`src/rtl/addsub_ctrl16.sv`:
```
// Request/response sequencer around an external 16-bit adder with Z/N/C/V flags.
// Define ADDSUB_TIMEOUT_EN to bound the WAIT state by TIMEOUT_CYCLES edges.
module addsub_ctrl16 #(
   parameter int TIMEOUT_CYCLES = 15
) (
   input  logic        clk,
   input  logic        rst,
   input  logic        req_valid,
   output logic        req_ready,
   input  logic        req_op,
   input  logic [15:0] req_a,
   input  logic [15:0] req_b,
   output logic        add_en,
   output logic        add_c_in,
   output logic [15:0] add_a,
   output logic [15:0] add_b,
   input  logic [15:0] add_sum,
   input  logic        add_c_out,
   input  logic        add_ready,
   output logic        res_valid,
   input  logic        res_ack,
   output logic [15:0] res_data,
   output logic [3:0]  res_flags,
   output logic        res_err
);

   typedef enum logic [1:0] {
      IDLE  = 2'd0,
      ISSUE = 2'd1,
      WAIT  = 2'd2,
      DONE  = 2'd3
   } state_t;

   state_t state;

   logic z, n, v, same_sign;

   // Subtract is A + ~B + 1, so overflow needs the raw operand signs to differ.
   always_comb begin
      z = (add_sum == 16'h0000);
      n = add_sum[15];
      same_sign = (add_a[15] == add_b[15]);
      v = (add_c_in ? !same_sign : same_sign) & (add_sum[15] != add_a[15]);
   end

`ifdef ADDSUB_TIMEOUT_EN
   localparam logic [3:0] LAST_WAIT = 4'(TIMEOUT_CYCLES - 1);
   logic [3:0] cnt;
`else
   localparam int unused_timeout = TIMEOUT_CYCLES;
   assign res_err = 1'b0;
`endif

   always_ff @(posedge clk or posedge rst) begin
      if (rst) begin
         state     <= IDLE;
         req_ready <= 1'b1;
         add_en    <= 1'b0;
         add_c_in  <= 1'b0;
         add_a     <= 16'h0000;
         add_b     <= 16'h0000;
         res_valid <= 1'b0;
         res_data  <= 16'h0000;
         res_flags <= 4'h0;
`ifdef ADDSUB_TIMEOUT_EN
         res_err   <= 1'b0;
         cnt       <= 4'h0;
`endif
      end else begin
         unique case (state)
            IDLE: begin
               if (req_valid) begin
                  add_a     <= req_a;
                  add_b     <= req_b;
                  add_c_in  <= req_op;
                  add_en    <= 1'b1;
                  req_ready <= 1'b0;
                  state     <= ISSUE;
               end
            end
            ISSUE: begin
`ifdef ADDSUB_TIMEOUT_EN
               cnt   <= 4'h0;
`endif
               state <= WAIT;
            end
            WAIT: begin
               if (add_ready) begin
                  res_data  <= add_sum;
                  res_flags <= {z, n, add_c_out, v};
`ifdef ADDSUB_TIMEOUT_EN
                  res_err   <= 1'b0;
`endif
                  res_valid <= 1'b1;
                  add_en    <= 1'b0;
                  state     <= DONE;
               end
`ifdef ADDSUB_TIMEOUT_EN
               else if (cnt == LAST_WAIT) begin
                  res_data  <= 16'h0000;
                  res_flags <= 4'h0;
                  res_err   <= 1'b1;
                  res_valid <= 1'b1;
                  add_en    <= 1'b0;
                  state     <= DONE;
               end else begin
                  cnt <= cnt + 4'h1;
               end
`endif
            end
            DONE: begin
               if (res_ack) begin
                  res_valid <= 1'b0;
                  req_ready <= 1'b1;
                  state     <= IDLE;
               end
            end
            default: state <= IDLE;
         endcase
      end
   end

endmodule

```
`config.mk`:
```
export PLATFORM = asap7
export DESIGN_NAME = addsub_ctrl16
export DESIGN_NICKNAME = d
export VERILOG_FILES = /design/src/rtl/addsub_ctrl16.sv
export SDC_FILE = /design/constraint.sdc
export NUM_CORES = 1
export LEC_CHECK = 0
export BUFFER_PORTS_ARGS = -buffer_cell BUFx3_ASAP7_75t_R
export CORE_MARGIN = 1.2
export CORE_UTILIZATION = 52
export CORNER = WC
export CTS_BUF_LIST = BUFx8_ASAP7_75t_R
export DETAILED_ROUTE_END_ITERATION = 8
export GPL_ROUTABILITY_DRIVEN = 0
export PLACE_DENSITY = 0.85
export SETUP_SLACK_MARGIN = 15.0
export SLEW_MARGIN = 40
export SYNTH_ARGS = -nofsm -noshare
export SYNTH_HDL_FRONTEND = slang
export SYNTH_SLANG_ARGS = --single-unit
```
`constraint.sdc`:
```
# times in ps, capacitances in fF
create_clock -name clk -period 430 [get_ports clk]
set_input_delay 0 -clock clk [delete_from_list [all_inputs] [get_ports clk]]
set_output_delay 0 -clock clk [all_outputs]
set_load 5 [all_outputs]
```
==> impl_metrics.xml, run 1 <==
<?xml version="1.0" encoding="UTF-8"?>
<metrics>
  <group name="synth">
    <metric name="synth.cells.most_frequent" unit="">DFFASRHQNx1_ASAP7_75t_R, INVx1_ASAP7_75t_R, OA21x2_ASAP7_75t_R, NAND2x1_ASAP7_75t_R, OR4x1_ASAP7_75t_R</metric>
    <metric name="syn_avg_cell_area" unit="um2">0.151</metric>
    <metric name="ff_latch_count_synth" unit="">57</metric>
    <metric name="synth.top_cells.by_area" unit="">DFFASRHQNx1_ASAP7_75t_R, OA21x2_ASAP7_75t_R, NAND2x1_ASAP7_75t_R, INVx1_ASAP7_75t_R, OR4x1_ASAP7_75t_R</metric>
    <metric name="postSynthCellCount" unit="">266</metric>
    <metric name="netlist-cell-type-count" unit="">27</metric>
    <metric name="asyncSetResetFlopFracSynth" unit="">1.00</metric>
    <metric name="synthesis_warning_total" unit="">1</metric>
    <metric name="yosysSeqAreaShare" unit="">0.537</metric>
    <metric name="post-synth-top-area-cell" unit="">DFFASRHQNx1_ASAP7_75t_R</metric>
    <metric name="dominantRegCellSynth" unit="">DFFASRHQNx1_ASAP7_75t_R</metric>
    <metric name="post-synth-top-area-fraction" unit="">0.537</metric>
    <metric name="syn_area" unit="um2">40.3</metric>
  </group>
  <group name="sta">
    <metric name="slew-limit-headroom" unit="">0.502</metric>
    <metric name="final_count_of_pins_violating_max_slew" unit="">0</metric>
    <metric name="worst_hold_margin" unit="ps">1.33</metric>
    <metric name="final-setup-viol-count" unit="">0</metric>
    <metric name="finalSetupTns" unit="ps">0</metric>
    <metric name="unrepaired_setup_endpoints_after_global_routing" unit="">no</metric>
    <metric name="final_period_utilization" unit="">0.935</metric>
    <metric name="worst_slew_pin_slew" unit="ps">159</metric>
    <metric name="finalHoldViolations" unit="">0</metric>
    <metric name="clock-skew-final" unit="ps">3.37</metric>
    <metric name="fmax" unit="MHz">2490</metric>
    <metric name="pnr_worst_setup_slack" unit="ps">27.8</metric>
    <metric name="min_period" unit="ps">402</metric>
  </group>
  <group name="setup_path">
    <metric name="timing.reg2reg.worst_path_depth" unit="">4</metric>
    <metric name="crit_type" unit="">reg -&gt; reg</metric>
    <metric name="critical_path_data_arrival_time" unit="ps">446</metric>
    <metric name="crit_path_cell_trace" unit="">INVx2 &gt; OA31x2 &gt; AO31x2 &gt; BUFx2</metric>
    <metric name="crit_fanout" unit="">22</metric>
    <metric name="number_of_buffer_and_inverter_instances_along_the_worst_setup_path" unit="">2</metric>
    <metric name="worstPathRequired" unit="ps">473</metric>
    <metric name="library_cell_contributing_the_largest_single_delay_on_the_critical_path" unit="">DFFASRHQNx1_ASAP7_75t_R</metric>
    <metric name="critical_path_cell_count" unit="">4</metric>
    <metric name="critical_path.max_stage_delay" unit="ps">149</metric>
    <metric name="critical_path.top_delay_family" unit="">flip-flops</metric>
    <metric name="cp-start-kind" unit="">register</metric>
    <metric name="end_kind" unit="">register</metric>
  </group>
  <group name="detailed_routing">
    <metric name="m4_length" unit="um">100</metric>
    <metric name="wl_m3" unit="um">469</metric>
    <metric name="drc" unit="">0</metric>
    <metric name="via_count" unit="">3376</metric>
    <metric name="first_iter_violations" unit="">90</metric>
    <metric name="drt_pre_antenna_iters" unit="">3</metric>
    <metric name="detail_route.wirelength.m2" unit="um">290</metric>
    <metric name="route.top_layer_used" unit="">M5</metric>
    <metric name="routed_wire_length_per_instance" unit="um">1.60</metric>
    <metric name="routed_via_density" unit="">5.74</metric>
    <metric name="drt-total-wl" unit="um">942</metric>
    <metric name="drt.antenna.violating_nets" unit="">0</metric>
  </group>
  <group name="die">
    <metric name="fp.coreArea" unit="um2">75.6</metric>
    <metric name="floorplan.die.width" unit="um">11.2</metric>
    <metric name="floorplan.rows" unit="">32</metric>
    <metric name="ios" unit="">112</metric>
    <metric name="dieHeight" unit="um">11.2</metric>
    <metric name="start_util" unit="">0.533</metric>
    <metric name="die_area" unit="um2">125</metric>
  </group>
  <group name="clock_network">
    <metric name="clock_transition_at_path_regs" unit="ps">19</metric>
    <metric name="cts-buffers-inserted" unit="">9</metric>
    <metric name="clock_latency" unit="ps">72</metric>
    <metric name="cts.sinks" unit="">57</metric>
    <metric name="tritoncts" unit="">built</metric>
    <metric name="cts_root_buf" unit="">BUFx8_ASAP7_75t_R</metric>
    <metric name="htree_num_levels" unit="">3</metric>
    <metric name="post_cts_resize_count" unit="">0</metric>
    <metric name="cts.path.max_buffers" unit="">2</metric>
  </group>
  <group name="pwr">
    <metric name="power_leakage" unit="nW">609</metric>
    <metric name="irDropWorstVdd" unit="uV">3850</metric>
    <metric name="p_per_area" unit="mW/mm2">12700</metric>
    <metric name="fin_total_pwr" unit="mW">0.776</metric>
  </group>
  <group name="placement">
    <metric name="io_buffers" unit="">110</metric>
    <metric name="placed_cells" unit="">483</metric>
    <metric name="post-place-ws" unit="ps">50.7</metric>
    <metric name="dp_hpwl" unit="um">639</metric>
    <metric name="postPlaceCellArea" unit="um2">52.3</metric>
  </group>
  <group name="cells_and_area">
    <metric name="num-fill-cells" unit="">342</metric>
    <metric name="area_delta_synth_final" unit="%">51.3</metric>
    <metric name="final_layout_size_suffix_gt1_frac" unit="">0.544</metric>
    <metric name="nNetsFinal" unit="">576</metric>
    <metric name="final_cell_area" unit="um2">60.9</metric>
    <metric name="count_of_non_filler_cells_in_the_finished_layout" unit="">588</metric>
    <metric name="finalCoreUtilization" unit="">0.806</metric>
    <metric name="antennaDiodeCount" unit="">0</metric>
  </group>
  <group name="min_path">
    <metric name="holdCritPathClass" unit="">in -&gt; reg</metric>
    <metric name="depth_of_the_worst_hold_timing_path" unit="">3</metric>
  </group>
  <group name="flow_run">
    <metric name="cap_viol_max_count" unit="">0</metric>
  </group>
  <group name="grt">
    <metric name="global_route_wire_length_before_repair" unit="um">1520</metric>
    <metric name="via_count_of_the_first_global_routing_pass" unit="">3320</metric>
    <metric name="grt_remaining_overflow" unit="">0</metric>
    <metric name="groute.usage.overall" unit="">0.0957</metric>
    <metric name="maximum_number_of_pins_on_one_net_before_global_route_repair" unit="">49</metric>
  </group>
  <group name="status">
    <metric name="status" unit="">finished, final reports clean</metric>
  </group>
</metrics>
-- cell usage in the layout (no fill, tap or decap), drive strengths merged, types with 5 or more instances in the layout --
cell,synthesis,routed
AO21,5,5
BUF,18,216
DFFASRHQN,57,57
INV,60,64
NAND2,32,32
OA21,54,54
OR4,21,21
TIEHI,1,57
-- registers in the layout, summed over array words and instances, names as in the netlist --
register / cells
add_a: 16
add_c_in: 1
add_b: 16
res_data: 15
add_en: 1
res_flags: 4
state: 2
req_ready: 1
res_valid: 1
-- report_power, final --
| group | internal [mW] | total (mW) | leakage (nW) | switching, mW |
|---|---|---|---|---|
| sequential | 0.216 | 0.255 | 151 | 0.0391 |
| combinational | 0.191 | 0.415 | 422 | 0.223 |
| clock | 0.0635 | 0.106 | 36.2 | 0.0429 |
-- layout make-up --
class                   instances  area, um2  area share
clock buffers                  10       1.75      0.0287
clock inverters                 4      0.248     0.00407
inverters                      60       2.80      0.0460
multi-input cells             129       13.4       0.219
flip-flops and latches         57       21.6       0.355
well taps                      64       1.87      0.0307
tie cells                      58       2.54      0.0417
repair buffers                206       16.7       0.275
-- routing by layer --
layer | GRT usage | up-vias
M1 | - | 1290
M2 | 0.185 | 1755
M3 | 0.196 | 253
M4 | 0.0352 | 78
M5 | 0.0552 | 0
M6 | 0 | 0
M7 | 0 | -
-- tightest hold or removal path, stage by stage --
cell and delay, ps:
BUFx3_ASAP7_75t_R 19, OR4x1_ASAP7_75t_R 23, OA21x2_ASAP7_75t_R 26
-- cell families after synthesis --
family / share of synthesized area
buf+inv: 0.129
compound gates: 0.176
simple gates: 0.152
flops: 0.537
other cells: 0.00217
xor+xnor: 0.00398
-- final timing paths --
check,from,end,slack (ps)
max,state[0],res_flags[3],28
min,add_sum[1],res_data[1],1
max reg2reg,state[0],res_flags[3],28
min reg2reg,add_en,add_en,85
max in group asynchronous,rst,add_b[14],286
min in group asynchronous,rst,add_a[6],20
-- repair_timing --
action                                  CTS  global route
setup buffers                             0             1
endpoints found under the setup margin    0             1
hold buffers                             90             0
hold endpoints to repair                 99             0
Note: power is estimated with default switching activity, not from simulation.
==> run 2: changes to the inputs <==
--- a/config.mk
+++ b/config.mk
@@ -5,13 +5,14 @@
 export SDC_FILE = /design/constraint.sdc
 export NUM_CORES = 1
 export LEC_CHECK = 0
-export BUFFER_PORTS_ARGS = -buffer_cell BUFx3_ASAP7_75t_R
+export BUFFER_PORTS_ARGS = -buffer_cell BUFx4_ASAP7_75t_R
 export CORE_MARGIN = 1.2
 export CORE_UTILIZATION = 52
 export CORNER = WC
 export CTS_BUF_LIST = BUFx8_ASAP7_75t_R
 export DETAILED_ROUTE_END_ITERATION = 8
 export GPL_ROUTABILITY_DRIVEN = 0
+export MAX_ROUTING_LAYER = M5
 export PLACE_DENSITY = 0.85
 export SETUP_SLACK_MARGIN = 15.0
 export SLEW_MARGIN = 40
==> impl_metrics.xml, run 2 (synthesis gave the netlist of run 1 again) <==
<?xml version="1.0" encoding="UTF-8"?>
<metrics>
  <group name="clock_network">
    <metric name="cts_root_buf" unit="">BUFx8_ASAP7_75t_R</metric>
    <metric name="cts.sinks" unit="">57</metric>
    <metric name="tritoncts" unit="">built</metric>
    <metric name="clock_latency" unit="ps">73</metric>
    <metric name="htree_num_levels" unit="">3</metric>
    <metric name="cts-buffers-inserted" unit="">9</metric>
    <metric name="cts.path.max_buffers" unit="">2</metric>
    <metric name="clock_transition_at_path_regs" unit="ps">20</metric>
  </group>
  <group name="pwr">
    <metric name="pwr-share-clk" unit="">0.156</metric>
    <metric name="p_sw_frac" unit="">0.377</metric>
    <metric name="share_seq_of_total_power" unit="">0.314</metric>
    <metric name="p_per_area" unit="mW/mm2">13200</metric>
    <metric name="power_switching" unit="mW">0.304</metric>
    <metric name="irDropWorstVdd" unit="uV">4110</metric>
    <metric name="fin_total_pwr" unit="mW">0.806</metric>
    <metric name="internal_power" unit="mW">0.502</metric>
    <metric name="power_leakage" unit="nW">615</metric>
    <metric name="power.combinational.fraction" unit="">0.530</metric>
  </group>
  <group name="sta">
    <metric name="final_period_utilization" unit="">0.872</metric>
    <metric name="worst_slew_pin_slew" unit="ps">167</metric>
    <metric name="slew-limit-headroom" unit="">0.479</metric>
    <metric name="fmax" unit="MHz">2670</metric>
    <metric name="finalSetupTns" unit="ps">0</metric>
    <metric name="finalHoldViolations" unit="">0</metric>
    <metric name="worst_hold_margin" unit="ps">0.962</metric>
    <metric name="final-setup-viol-count" unit="">0</metric>
    <metric name="unrepaired_setup_endpoints_after_global_routing" unit="">no</metric>
    <metric name="pnr_worst_setup_slack" unit="ps">55.1</metric>
    <metric name="final_count_of_pins_violating_max_slew" unit="">0</metric>
    <metric name="min_period" unit="ps">375</metric>
    <metric name="clock-skew-final" unit="ps">3.83</metric>
  </group>
  <group name="detailed_routing">
    <metric name="routed_wire_length_per_instance" unit="um">1.63</metric>
    <metric name="m4_length" unit="um">71</metric>
    <metric name="routed_via_density" unit="">5.66</metric>
    <metric name="route.top_layer_used" unit="">M5</metric>
    <metric name="drt-total-wl" unit="um">920</metric>
    <metric name="via_count" unit="">3194</metric>
    <metric name="first_iter_violations" unit="">92</metric>
    <metric name="wl_m3" unit="um">455</metric>
    <metric name="detail_route.wirelength.m2" unit="um">305</metric>
    <metric name="drt.antenna.violating_nets" unit="">0</metric>
    <metric name="drt_pre_antenna_iters" unit="">4</metric>
    <metric name="drc" unit="">0</metric>
  </group>
  <group name="min_path">
    <metric name="holdCritPathClass" unit="">in -&gt; reg</metric>
  </group>
  <group name="setup_path">
    <metric name="crit-reg2reg-capture" unit="">res_flags[3]</metric>
    <metric name="end_kind" unit="">register</metric>
    <metric name="timing.reg2reg.worst_path_depth" unit="">4</metric>
    <metric name="worst_setup_path_endpoint" unit="">res_flags[3]</metric>
    <metric name="r2r-start" unit="">state[0]</metric>
    <metric name="cp-start-kind" unit="">register</metric>
    <metric name="worstPathRequired" unit="ps">473</metric>
    <metric name="crit_type" unit="">reg -&gt; reg</metric>
    <metric name="reg2reg_setup_slack" unit="ps">55</metric>
    <metric name="critical_path_data_arrival_time" unit="ps">417</metric>
    <metric name="crit_fanout" unit="">22</metric>
    <metric name="startpoint" unit="">state[0]</metric>
  </group>
  <group name="cells_and_area">
    <metric name="layout.cells.most_common" unit="">BUFx4_ASAP7_75t_R</metric>
    <metric name="most-common-layout-cells" unit="">BUFx4_ASAP7_75t_R, BUFx2_ASAP7_75t_R, DFFASRHQNx1_ASAP7_75t_R, TIEHIx1_ASAP7_75t_R, INVx1_ASAP7_75t_R</metric>
    <metric name="biggestRegsByFlops" unit="">add_a (16), add_b (16), res_data (15)</metric>
    <metric name="final_layout_size_suffix_gt1_frac" unit="">0.522</metric>
    <metric name="final_cell_area" unit="um2">61.1</metric>
    <metric name="area_delta_synth_final" unit="%">51.7</metric>
    <metric name="antennaDiodeCount" unit="">0</metric>
    <metric name="finalCoreUtilization" unit="">0.808</metric>
    <metric name="nNetsFinal" unit="">551</metric>
    <metric name="count_of_non_filler_cells_in_the_finished_layout" unit="">564</metric>
  </group>
  <group name="placement">
    <metric name="post-place-ws" unit="ps">51.6</metric>
    <metric name="postPlaceCellArea" unit="um2">53.9</metric>
    <metric name="dp_hpwl" unit="um">642</metric>
    <metric name="io_buffers" unit="">110</metric>
    <metric name="placed_cells" unit="">484</metric>
  </group>
  <group name="die">
    <metric name="dieHeight" unit="um">11.2</metric>
    <metric name="floorplan.rows" unit="">32</metric>
    <metric name="die_area" unit="um2">125</metric>
    <metric name="fp.coreArea" unit="um2">75.6</metric>
    <metric name="start_util" unit="">0.533</metric>
    <metric name="floorplan.die.width" unit="um">11.2</metric>
    <metric name="ios" unit="">112</metric>
  </group>
  <group name="grt">
    <metric name="groute.usage.overall" unit="">0.120</metric>
    <metric name="via_count_of_the_first_global_routing_pass" unit="">3202</metric>
    <metric name="global_route_wire_length_before_repair" unit="um">1480</metric>
    <metric name="maximum_number_of_pins_on_one_net_before_global_route_repair" unit="">51</metric>
    <metric name="grt_remaining_overflow" unit="">0</metric>
  </group>
  <group name="status">
    <metric name="status" unit="">finished, final reports clean</metric>
  </group>
  <group name="flow_run">
    <metric name="cap_viol_max_count" unit="">0</metric>
  </group>
</metrics>
-- run 2: cell types whose count changed in the layout (fill, tap and decap cells not counted) --
cell                delta
BUFx6f_ASAP7_75t_R     -1
BUFx4_ASAP7_75t_R    +110
BUFx2_ASAP7_75t_R     -27
BUFx3_ASAP7_75t_R    -108
BUFx5_ASAP7_75t_R      +1
INVx2_ASAP7_75t_R      -2
BUFx8_ASAP7_75t_R      +3
-- run 2: layout make-up --
type	instances	area, um2
Sequential cell	57	21.6
Tie cell	58	2.54
Inverter	60	2.80
Clock buffer	13	2.27
Tap cell	64	1.87
Fill cell	357	14.5
Timing Repair Buffer	181	16.5
Clock inverter	2	0.131
Multi-Input combinational cell	129	13.4
-- run 2: critical path, cell delays in order (launching register included) --
cell and delay [ps]:
DFFASRHQNx1_ASAP7_75t_R 134, INVx2_ASAP7_75t_R 84, OA31x2_ASAP7_75t_R 67, AO31x2_ASAP7_75t_R 34
BUFx2_ASAP7_75t_R 25
-- run 2: power by group through the flow --
stage,registers [mW],logic (mW),clock network (mW)
after detailed placement,0.258,0.413,0
after global placement,0.257,0.408,0
after CTS,0.256,0.422,0.126
final,0.253,0.427,0.126
after global routing,0.257,0.445,0.131
after floorplan,0.248,0.312,0
-- run 2: how the worst min path moves through the flow --
stage	end	from	cells past startpoint	slack [ps]
floorplan	add_a[0]	req_a[0]	1	15
global placement	add_b[4]	req_b[4]	2	52
detailed placement	add_a[7]	req_a[7]	2	52
CTS	add_b[8]	req_b[8]	3	0.1
global route	add_b[15]	req_b[15]	3	-1
finish	add_b[15]	req_b[15]	3	1
-- run 2: metal layers --
layer  global-route usage  up-vias
M1                      -     1240
M2                  0.177     1676
M3                  0.193      200
M4                 0.0310       78
M5                 0.0519        0
M6                      -        0
M7                      -        -
-- run 2: what timing repair did --
| item | CTS | global route |
|---|---|---|
| setup buffers | 0 | 2 |
| hold buffers | 53 | 10 |
| endpoints found under the hold margin | 85 | 10 |
| gates resized for setup | 0 | 0 |
| setup endpoints to repair | 0 | 1 |
==> run 3: changes to the inputs <==
--- a/config.mk
+++ b/config.mk
@@ -14,6 +14,7 @@
 export GPL_ROUTABILITY_DRIVEN = 0
 export MAX_ROUTING_LAYER = M5
 export PLACE_DENSITY = 0.85
+export REMOVE_ABC_BUFFERS = 1
 export SETUP_SLACK_MARGIN = 15.0
 export SLEW_MARGIN = 40
 export SYNTH_ARGS = -nofsm -noshare
==> impl_metrics.xml, run 3 (synthesis gave the netlist of run 1 again) <==
<?xml version="1.0" encoding="UTF-8"?>
<metrics>
  <group name="setup_path">
    <metric name="end_kind" unit="">register</metric>
    <metric name="startpoint" unit="">state[1]</metric>
    <metric name="cp-start-kind" unit="">register</metric>
    <metric name="critical_path_data_arrival_time" unit="ps">447</metric>
    <metric name="timing.reg2reg.worst_path_depth" unit="">4</metric>
    <metric name="library_cell_contributing_the_largest_single_delay_on_the_critical_path" unit="">DFFASRHQNx1_ASAP7_75t_R</metric>
    <metric name="worst_setup_path_endpoint" unit="">res_flags[3]</metric>
    <metric name="critical_path.max_stage_delay" unit="ps">138</metric>
    <metric name="reg2reg_setup_slack" unit="ps">25</metric>
    <metric name="crit_path_cell_trace" unit="">BUFx2 &gt; OA31x2 &gt; AO31x2 &gt; BUFx2</metric>
    <metric name="worstPathRequired" unit="ps">472</metric>
    <metric name="crit-reg2reg-capture" unit="">res_flags[3]</metric>
    <metric name="crit_type" unit="">reg -&gt; reg</metric>
    <metric name="crit_fanout" unit="">23</metric>
    <metric name="worst_path_most_repeated_cell" unit="">BUFx2_ASAP7_75t_R</metric>
    <metric name="r2r-start" unit="">state[1]</metric>
  </group>
  <group name="detailed_routing">
    <metric name="routed_wire_length_per_instance" unit="um">1.80</metric>
    <metric name="first_iter_violations" unit="">137</metric>
    <metric name="routed_via_density" unit="">5.80</metric>
    <metric name="drc" unit="">0</metric>
    <metric name="drt_pre_antenna_iters" unit="">4</metric>
    <metric name="drt.antenna.violating_nets" unit="">0</metric>
    <metric name="via_count" unit="">3297</metric>
    <metric name="drt-total-wl" unit="um">1020</metric>
  </group>
  <group name="sta">
    <metric name="fmax" unit="MHz">2470</metric>
    <metric name="pnr_worst_setup_slack" unit="ps">25.3</metric>
    <metric name="finalHoldViolations" unit="">0</metric>
    <metric name="clock-skew-final" unit="ps">3.25</metric>
    <metric name="slew-limit-headroom" unit="">0.471</metric>
    <metric name="final_period_utilization" unit="">0.941</metric>
    <metric name="worst_slew_pin_slew" unit="ps">169</metric>
    <metric name="min_period" unit="ps">405</metric>
    <metric name="final-setup-viol-count" unit="">0</metric>
    <metric name="final_count_of_pins_violating_max_slew" unit="">0</metric>
    <metric name="unrepaired_setup_endpoints_after_global_routing" unit="">no</metric>
  </group>
  <group name="clock_network">
    <metric name="cts-buffers-inserted" unit="">9</metric>
    <metric name="cts.sinks" unit="">57</metric>
    <metric name="post-cts-setup-buffers" unit="">0</metric>
    <metric name="tritoncts" unit="">built</metric>
    <metric name="post_cts_resize_count" unit="">0</metric>
    <metric name="clock_transition_at_path_regs" unit="ps">20</metric>
    <metric name="cts_root_buf" unit="">BUFx8_ASAP7_75t_R</metric>
    <metric name="cts.path.max_buffers" unit="">2</metric>
    <metric name="clock_latency" unit="ps">72</metric>
    <metric name="htree_num_levels" unit="">3</metric>
  </group>
  <group name="die">
    <metric name="floorplan.rows" unit="">32</metric>
    <metric name="die_area" unit="um2">125</metric>
    <metric name="fp.coreArea" unit="um2">75.6</metric>
    <metric name="dieHeight" unit="um">11.2</metric>
    <metric name="floorplan.die.width" unit="um">11.2</metric>
    <metric name="start_util" unit="">0.533</metric>
    <metric name="ios" unit="">112</metric>
  </group>
  <group name="cells_and_area">
    <metric name="biggestRegsByFlops" unit="">add_a (16), add_b (16), res_data (15)</metric>
    <metric name="final_cell_area" unit="um2">61.1</metric>
    <metric name="area_delta_synth_final" unit="%">51.7</metric>
    <metric name="layout.cells.most_common" unit="">BUFx4_ASAP7_75t_R</metric>
    <metric name="final_layout_size_suffix_gt1_frac" unit="">0.522</metric>
    <metric name="seq_area" unit="um2">21.6</metric>
    <metric name="most-common-layout-cells" unit="">BUFx4_ASAP7_75t_R, BUFx2_ASAP7_75t_R, INVx1_ASAP7_75t_R</metric>
    <metric name="nNetsFinal" unit="">554</metric>
    <metric name="antennaDiodeCount" unit="">0</metric>
    <metric name="num-fill-cells" unit="">306</metric>
    <metric name="multi_input_gate_area" unit="um2">13.4</metric>
  </group>
  <group name="pwr">
    <metric name="power_leakage" unit="nW">611</metric>
    <metric name="irDropWorstVdd" unit="uV">3380</metric>
    <metric name="p_per_area" unit="mW/mm2">13100</metric>
  </group>
  <group name="flow_run">
    <metric name="cap_viol_max_count" unit="">0</metric>
  </group>
  <group name="placement">
    <metric name="io_buffers" unit="">110</metric>
    <metric name="post-place-ws" unit="ps">58.4</metric>
    <metric name="dp_hpwl" unit="um">664</metric>
    <metric name="postPlaceCellArea" unit="um2">53.9</metric>
  </group>
  <group name="min_path">
    <metric name="depth_of_the_worst_hold_timing_path" unit="">3</metric>
    <metric name="holdCritPathClass" unit="">in -&gt; reg</metric>
  </group>
  <group name="status">
    <metric name="status" unit="">finished, final reports clean</metric>
  </group>
  <group name="grt">
    <metric name="via_count_of_the_first_global_routing_pass" unit="">3268</metric>
    <metric name="global_route_wire_length_before_repair" unit="um">1620</metric>
    <metric name="groute.usage.overall" unit="">0.134</metric>
    <metric name="maximum_number_of_pins_on_one_net_before_global_route_repair" unit="">56</metric>
    <metric name="grt_remaining_overflow" unit="">0</metric>
  </group>
</metrics>
## run 3: cell types whose count changed in the layout (fill, tap and decap cells not counted), sizes merged
cell	before	now
BUF	194	195
INV	62	65
## run 3: timing repair
item	CTS	global route
endpoints found under the hold margin	72	4
setup endpoints to repair	0	0
hold buffers	64	4
## run 3: through the flow
stage | util | std cells | hold slack (ps) | TNS [ps] | power (mW)
finish | 0.808 | 568 | 2.09 | 0 | 0.799
global route | 0.808 | 568 | 0.0657 | 0 | 0.824
floorplan | - | 304 | 14.8 | -4588 | 0.536
CTS | 0.804 | 564 | 0.147 | 0 | 0.795
global placement | 0.713 | 484 | 51.9 | 0 | 0.666
detailed placement | 0.713 | 484 | 52.1 | 0 | 0.672
## run 3: final cells by class
| cell class | count | area share |
|---|---|---|
| sequential | 57 | 0.354 |
| timing repair buffer | 184 | 0.274 |
| multi-input combinational | 129 | 0.219 |
| inverter | 60 | 0.0456 |
| tie | 58 | 0.0415 |
| clock buffer | 11 | 0.0315 |
| tap | 64 | 0.0306 |
| clock inverter | 5 | 0.00430 |
## run 3: layer usage
metal  up-vias  routed length, um  GRT usage
M6           0                  0          -
M1        1247                  -          -
M2        1718                347      0.207
M7           -                  0          -
M4          54                151     0.0659
M3         278                478      0.199
M5           0                 47     0.0341
## run 3: how the worst min path moves through the flow
stage	endpoint	startpoint
finish	add_a[9]	req_a[9]
global route	add_a[13]	req_a[13]
CTS	add_b[1]	req_b[1]
detailed placement	add_b[8]	req_b[8]
global placement	add_a[12]	req_a[12]
floorplan	add_a[0]	req_a[0]
## run 3: power breakdown
group / leakage (nW) / switching, mW / internal (mW)
sequential: 151 / 0.0404 / 0.216
combinational: 420 / 0.224 / 0.204
clock: 39.1 / 0.0449 / 0.0695
total: 611 / 0.309 / 0.489
## run 3: critical path, delay by kind of cell, from the launching register on
family	cells	cell delay, ps
buffers and inverters	2	126
AO/OA/AOI/OAI	2	107
flip-flops	1	138
